**src/rtl/host_link_delay_queue_pkg.sv**
```systemverilog
// Shared host-link constants and the release-timestamp type for the default latency width.
package host_link_pkg;
  localparam int PCIE_WIDTH         = 64;
  localparam int SOFTREG_ADDR_WIDTH = 64;
  localparam int SOFTREG_DATA_WIDTH = 64;
  localparam int UMI_ADDR_WIDTH     = 64;
  localparam int UMI_DATA_WIDTH     = 256;

  localparam int HL_LAT_W   = 8;
  localparam int HL_STAMP_W = HL_LAT_W + 1;

  typedef logic [HL_STAMP_W-1:0] stamp_t;
endpackage

```
**src/rtl/host_link_entry_ram.sv**
```systemverilog
// Entry storage: payload plus release stamp per slot, one write and one read port.
// Stamps are also tapped out in parallel so the top can run per-entry maturity compares.
module host_link_entry_ram #(
  parameter  int DEPTH = 16,
  parameter  int WIDTH = 64,
  parameter  int SW    = 9,
  localparam int AW    = $clog2(DEPTH)
) (
  input  logic                      clock,
  input  logic                      reset,
  input  logic                      we_i,
  input  logic [AW-1:0]             waddr_i,
  input  logic [WIDTH-1:0]          wbits_i,
  input  logic [SW-1:0]             wstamp_i,
  input  logic [AW-1:0]             raddr_i,
  output logic [WIDTH-1:0]          rbits_o,
  output logic [DEPTH-1:0][SW-1:0]  stamps_o
);
  logic [DEPTH-1:0][WIDTH-1:0] bits_q;
  logic [DEPTH-1:0][SW-1:0]    stamp_q;

  always_ff @(posedge clock or posedge reset) begin
    if (reset) begin
      bits_q  <= '0;
      stamp_q <= '0;
    end else if (we_i) begin
      bits_q[waddr_i]  <= wbits_i;
      stamp_q[waddr_i] <= wstamp_i;
    end
  end

  assign rbits_o  = bits_q[raddr_i];
  assign stamps_o = stamp_q;
endmodule

```
**src/rtl/host_link_delay_queue.sv**
```systemverilog
// Cycle-accurate host-link latency model: FIFO whose entries become visible L+1 cycles after enqueue.
// Define HOST_LINK_STATS_EN to add saturating enqueue / full-stall / out-stall counters.
module host_link_delay_queue
  import host_link_pkg::*;
#(
  parameter int WIDTH = 64,
  parameter int DEPTH = 16,
  parameter int LAT_W = HL_LAT_W
) (
  input  logic                     clock,
  input  logic                     reset,
  input  logic [LAT_W-1:0]         cfg_latency,
  input  logic                     in_valid,
  output logic                     in_ready,
  input  logic [WIDTH-1:0]         in_bits,
  output logic                     out_valid,
  input  logic                     out_ready,
  output logic [WIDTH-1:0]         out_bits,
  output logic [$clog2(DEPTH):0]   count
`ifdef HOST_LINK_STATS_EN
  ,
  output logic [31:0]              stat_enq,
  output logic [31:0]              stat_full_stall,
  output logic [31:0]              stat_out_stall
`endif
);
  localparam int STAMP_W = LAT_W + 1;
  localparam int AW      = $clog2(DEPTH);
  localparam int CW      = AW + 1;

  typedef logic [STAMP_W-1:0] stamp_w_t;

  stamp_w_t                    now_q, now_nxt;
  logic [AW-1:0]               head_q, tail_q, tail_idx;
  logic [CW-1:0]               count_q;
  logic [DEPTH-1:0]            mature_q, mature_d;
  logic [DEPTH-1:0][STAMP_W-1:0] stamps;
  logic                        enq, deq, tail_pend;
  stamp_w_t                    cand, tail_stamp, dist_c, dist_t, new_stamp;

  assign in_ready  = !reset && (count_q < CW'(DEPTH));
  assign out_valid = (count_q != '0) && mature_q[head_q];
  assign enq       = in_valid && in_ready;
  assign deq       = out_valid && out_ready;
  assign count     = count_q;
  assign now_nxt   = now_q + stamp_w_t'(1);

  assign tail_idx   = tail_q - AW'(1);
  assign tail_stamp = stamps[tail_idx];
  assign tail_pend  = (count_q != '0) && !mature_q[tail_idx];

  // Stamps are compared as distance ahead of now, so the later-of choice survives wrap.
  always_comb begin
    cand      = now_q + {1'b0, cfg_latency} + stamp_w_t'(1);
    dist_c    = cand - now_q;
    dist_t    = tail_stamp - now_q;
    new_stamp = cand;
    if (tail_pend && (dist_t > dist_c)) new_stamp = tail_stamp;
  end

  // Maturity is evaluated against next cycle's now so out_valid rises in the cycle now == stamp.
  always_comb begin
    mature_d = mature_q;
    for (int i = 0; i < DEPTH; i++)
      if (stamps[i] == now_nxt) mature_d[i] = 1'b1;
    if (deq) mature_d[head_q] = 1'b0;
    if (enq) mature_d[tail_q] = (new_stamp == now_nxt);
  end

  always_ff @(posedge clock or posedge reset) begin
    if (reset) begin
      now_q    <= '0;
      head_q   <= '0;
      tail_q   <= '0;
      count_q  <= '0;
      mature_q <= '0;
    end else begin
      now_q    <= now_nxt;
      mature_q <= mature_d;
      if (enq) tail_q <= tail_q + AW'(1);
      if (deq) head_q <= head_q + AW'(1);
      if (enq && !deq)      count_q <= count_q + CW'(1);
      else if (!enq && deq) count_q <= count_q - CW'(1);
    end
  end

  host_link_entry_ram #(
    .DEPTH (DEPTH),
    .WIDTH (WIDTH),
    .SW    (STAMP_W)
  ) u_ram (
    .clock    (clock),
    .reset    (reset),
    .we_i     (enq),
    .waddr_i  (tail_q),
    .wbits_i  (in_bits),
    .wstamp_i (new_stamp),
    .raddr_i  (head_q),
    .rbits_o  (out_bits),
    .stamps_o (stamps)
  );

`ifdef HOST_LINK_STATS_EN
  logic [31:0] stat_enq_q, stat_full_q, stat_out_q;

  always_ff @(posedge clock or posedge reset) begin
    if (reset) begin
      stat_enq_q  <= '0;
      stat_full_q <= '0;
      stat_out_q  <= '0;
    end else begin
      if (enq && (stat_enq_q != '1))                        stat_enq_q  <= stat_enq_q + 32'd1;
      if (in_valid && !in_ready && (stat_full_q != '1))     stat_full_q <= stat_full_q + 32'd1;
      if (out_valid && !out_ready && (stat_out_q != '1))    stat_out_q  <= stat_out_q + 32'd1;
    end
  end

  assign stat_enq        = stat_enq_q;
  assign stat_full_stall = stat_full_q;
  assign stat_out_stall  = stat_out_q;
`endif
endmodule

```
**config.mk**
```make
export PLATFORM = ihp-sg13g2
export DESIGN_NAME = host_link_delay_queue
export DESIGN_NICKNAME = d
export VERILOG_FILES = /design/src/rtl/host_link_delay_queue_pkg.sv /design/src/rtl/host_link_entry_ram.sv /design/src/rtl/host_link_delay_queue.sv
export SDC_FILE = /design/constraint.sdc
export NUM_CORES = 2
export LEC_CHECK = 0
export ABC_CLOCK_PERIOD_IN_PS = 21800
export BUFFER_PORTS_ARGS = -buffer_cell sg13g2_buf_1
export CORE_MARGIN = 22
export CORE_UTILIZATION = 55
export DETAILED_ROUTE_END_ITERATION = 7
export GPL_TIMING_DRIVEN = 1
export PLACE_DENSITY = 0.79
export RECOVER_POWER = 25
export SLEW_MARGIN = 20
export SYNTH_ARGS = -nofsm -noshare
export SYNTH_HDL_FRONTEND = slang
export SYNTH_SLANG_ARGS = --single-unit
```
**constraint.sdc**
```tcl
create_clock -name clock -period 21.8 [get_ports clock]
set_input_delay 2.18 -clock clock [delete_from_list [all_inputs] [get_ports clock]]
set_output_delay 2.18 -clock clock [all_outputs]
set_load 0.005 [all_outputs]
```
==> run summary <==
### Logic synthesis
- 0.03689 — post-synthesis share of cell area spent on and, or, nand and nor gates
- 0.5574 — post-synthesis sequential area ratio
- 0.02383 — xor/xnor share of the synthesized area
- 25.69 um^2 — average size of a mapped cell
- sg13g2_dfrbpq_1 — dominant synthesized flop cell
- 34 — distinct cell type count after synthesis
- 0.02825 — area fraction in compound gates after synthesis
- 4202 — Mapped Nets
- 106000 um^2 — netlist area before placement
- 1 — synth warn
- 4126 — instance count of the mapped netlist
- 0.3100 — mux cell area share after synthesis
- multiplexers — combinational family with the most area after synthesis
- 1206 — FF+latch count, synth

### Detailed routing
- 198800 um — total wirelength of the detailed-routed design
- 7.572 — routed vias/inst
- 5 — number of iterations in the first detailed-routing pass
- 1692 — number of violations reported at the end of detailed-routing iteration 0
- 0 — post-route ant nets
- 0 — DR DRC count
- 42.55 um — detailed-route wire length per cell
- 35380 — total number of vias

### STA
- no — RSZ-0062 raised after global routing
- 1 — max-fanout violation count
- 0 — final setup vio count
- 0 ns — TNS Setup
- 0.2486 — share of the clock period used by the worst path after layout
- 0 — Hold Violations, Final
- 5.419 ns — Final Critical Period
- 0.01303 ns — clk_skew
- 0.6884 — worst slew margin relative to its limit
- 0.1845 GHz — achievable frequency
- 0 — Slew Limit Fails
- 0.7814 ns — actual slew at the worst max-slew pin

### CTS
- 200 — number of buffers created by CTS
- done — CTS tree
- 1206 — # clock sinks
- 5 — H-tree Lvls
- 0.42 ns — clock latency reported for the late side of the worst-skew pair
- 4 — CTS Buffer Depth
- 0.02 ns — Clock transition at path regs
- sg13g2_buf_16 — CTS root buffer
- 0 — post-CTS setup buffers
- 0 — number of hold buffers added after cts
- 0 — cts repair resizes

### Critical path
- 8 — maximum fanout count along the critical path
- output port — endpoint type of the worst setup path
- 6 — count of buffer and inverter cells on the critical path
- sg13g2_buf_1 — Most common cell on crit path
- sg13g2_buf_1 — Worst path slowest cell
- 0.41 ns — Worst path max stage delay
- 19.62 ns — worst path required time
- flip-flop — type of element launching the critical path
- buffers and inverters — Worst path top cell family by delay
- reg2out — Worst Setup Path Type
- 3.24 ns — Worst EP arrival
- buf_1 > buf_1 > buf_1 > buf_1 > buf_1 > mux4_1 > mux4_1 > buf_1 — crit path cell chain

### Floorplan
- 233300 um^2 — die area
- 115 — cell row count
- 147 — I/O pin cnt
- 483.0 um — Vert. Die Dim
- 0 — number of tapcells
- 190700 um^2 — Placeable Area
- 0.5558 — effective utilization at floorplan
- 483.0 um — Die X-Extent

### Flow run
- 0 — number of maximum-capacitance violations

### Place
- 144900 um — Post-DP HPWL
- 146 — count of input and output buffers
- 0.5133 — final estimated routing congestion in global placement

### Global route
- 0 — gr ovfl total
- 37830 — via count of the first global-routing pass
- 2 — antenna violations before repair
- 17 — pin count of the biggest net entering global routing
- 0.1073 — overall fraction of global-route tracks in use
- 297800 um — first-pass GRT wire length

### Power
- 78.56 nW/um^2 — power density over cell area
- 5.593 uW — leakage
- 0.001921 V — worst IR drop on VDD

### Worst hold path
- reg2reg — hold crit path type

### Final layout
- 0 — antenna cell count
- 0.04666 — fraction of layout instances using a drive strength above 1
- 10.70% — Area growth syn-to-layout
- 0.6152 — core utilization of the finished layout
- 4740 — net total in the final layout
- 8224 — Filler Cell Count

### Status
- finished with violations — status
- max-fanout violations — violated checks

==> placed cells by master, fill, tap and decap left out <==
master,n
sg13g2_inv_1,59
sg13g2_nand3b_1,4
sg13g2_nor4_1,22
sg13g2_or2_1,11
sg13g2_a21oi_2,1
sg13g2_buf_1,847
sg13g2_nand4_1,28
sg13g2_nor2_2,1
sg13g2_nor2_1,73
sg13g2_a21oi_1,54
sg13g2_nand2_1,192
sg13g2_nand2_2,3
sg13g2_a221oi_1,13
sg13g2_mux2_1,1034
sg13g2_a22oi_1,32
sg13g2_buf_16,209
sg13g2_nand2b_1,15
sg13g2_mux4_1,370
sg13g2_nor3_2,2
sg13g2_a21o_1,21
sg13g2_and4_1,4
sg13g2_nand3_1,33
sg13g2_xnor2_1,99
sg13g2_o21ai_1,186
sg13g2_nor4_2,1
sg13g2_dfrbpq_1,1206
sg13g2_nor2b_1,19
sg13g2_xor2_1,75
sg13g2_nor3_1,39
sg13g2_and3_1,3
sg13g2_inv_2,1
sg13g2_and2_1,15
==> registers in the layout (all words and copies together) (netlist names) <==
name,cells
count,5
head_q,4
mature_q,16
u_ram.stamps_o,144
u_ram.bits_q,1024
now_q,9
tail_q,4
==> final cells by class <==
type / count / area [um^2] / area share
Sequential cell: 1206 / 59080 / 0.5036
Multi-Input combinational cell: 2350 / 42290 / 0.3604
Clock buffer: 209 / 9480 / 0.08080
Timing Repair Buffer: 847 / 6147 / 0.05239
Inverter: 59 / 321.1 / 0.002737
Clock inverter: 1 / 7.258 / 0.00006186
==> cells by family (layout without fill, tap and decap cells) <==
family	after synthesis	in the layout
xor gates and xnor gates	174	174
buffers and inverters	570	1116
DFF	1206	1206
and+or+nand+nor	465	465
AOI/OAI and AO/OA	307	307
muxes	1404	1404
==> power by group <==
group / switching (uW) / internal, uW
clock: 681 / 1390
combinational: 1100 / 1480
sequential: 346 / 4210
==> layer usage <==
layer | vias up | share of wire | wire, um | GRT usage
Metal1 | 17370 | - | - | -
Metal2 | 17330 | 0.51 | 101500 | 0.2536
Metal3 | 664 | 0.47 | 92870 | 0.1811
Metal4 | 10 | 0.022 | 4348 | 0.0009741
Metal5 | - | 0.00027 | 53 | 0
==> worst register-to-register path: cells and delay by family (launching register included) <==
kind	cells	stage delay (ns)
compound gates	5	1.09
xor+xnor	1	0.21
buf+inv	6	1.25
flops	1	0.21
mux	3	0.66
simple gates	6	1.20
==> Yosys cell counts (8+ instances only) <==
master / number / area (um^2)
sg13g2_a221oi_1: 13 / 188.7
sg13g2_inv_1: 59 / 321.1
sg13g2_xor2_1: 75 / 1089
sg13g2_nand2b_1: 15 / 136.1
sg13g2_buf_8: 26 / 613.3
sg13g2_nor2_1: 73 / 529.8
sg13g2_nand4_1: 28 / 304.8
sg13g2_or2_1: 11 / 99.79
sg13g2_nor4_1: 22 / 239.5
sg13g2_mux2_1: 1034 / 18760
sg13g2_mux4_1: 370 / 14100
sg13g2_nor3_1: 39 / 353.8
sg13g2_nand3_1: 33 / 299.4
sg13g2_buf_2: 16 / 145.2
sg13g2_nor2b_1: 19 / 172.4
sg13g2_nand2_1: 192 / 1393
sg13g2_and2_1: 15 / 136.1
sg13g2_a21o_1: 21 / 266.7
sg13g2_buf_1: 459 / 3331
sg13g2_buf_4: 8 / 116.1
sg13g2_a22oi_1: 32 / 347.2
sg13g2_dfrbpq_1: 1206 / 59080
sg13g2_xnor2_1: 99 / 1437
sg13g2_o21ai_1: 186 / 1687
sg13g2_a21oi_1: 54 / 489.9
==> metrics by stage <==
stage / total power [uW] / setup WS (ns) / cell area (um^2) / hold slack [ns] / std cells
after global routing: 9534 / 16.15 / 117300 / 0.3154 / 4672
after global placement: 7072 / 16.26 / 107800 / 0.2862 / 4462
after detailed placement: 7137 / 16.13 / 107800 / 0.2912 / 4462
after CTS: 9211 / 16.30 / 117300 / 0.2983 / 4672
final: 9217 / 16.38 / 117300 / 0.2970 / 4672
after floorplan: 6814 / 9.297 / 106000 / 0.2720 / 4126
==> final timing paths <==
check / start / slack [ns] / to / cells past startpoint
setup / recovery: head_q[0] / 16.38 / out_bits[45] / 8
hold / removal: u_ram.stamps_o[10] / 0.30 / u_ram.stamps_o[10] / 2
setup reg to reg: tail_q[1] / 17.03 / mature_q[12] / 21
hold reg to reg: u_ram.stamps_o[10] / 0.30 / u_ram.stamps_o[10] / 2
max in group asynchronous: reset / 17.81 / u_ram.bits_q[925] / 9
min in group asynchronous: reset / 2.39 / u_ram.bits_q[251] / 3
No activity file was read; power rests on OpenSTA's default activity.
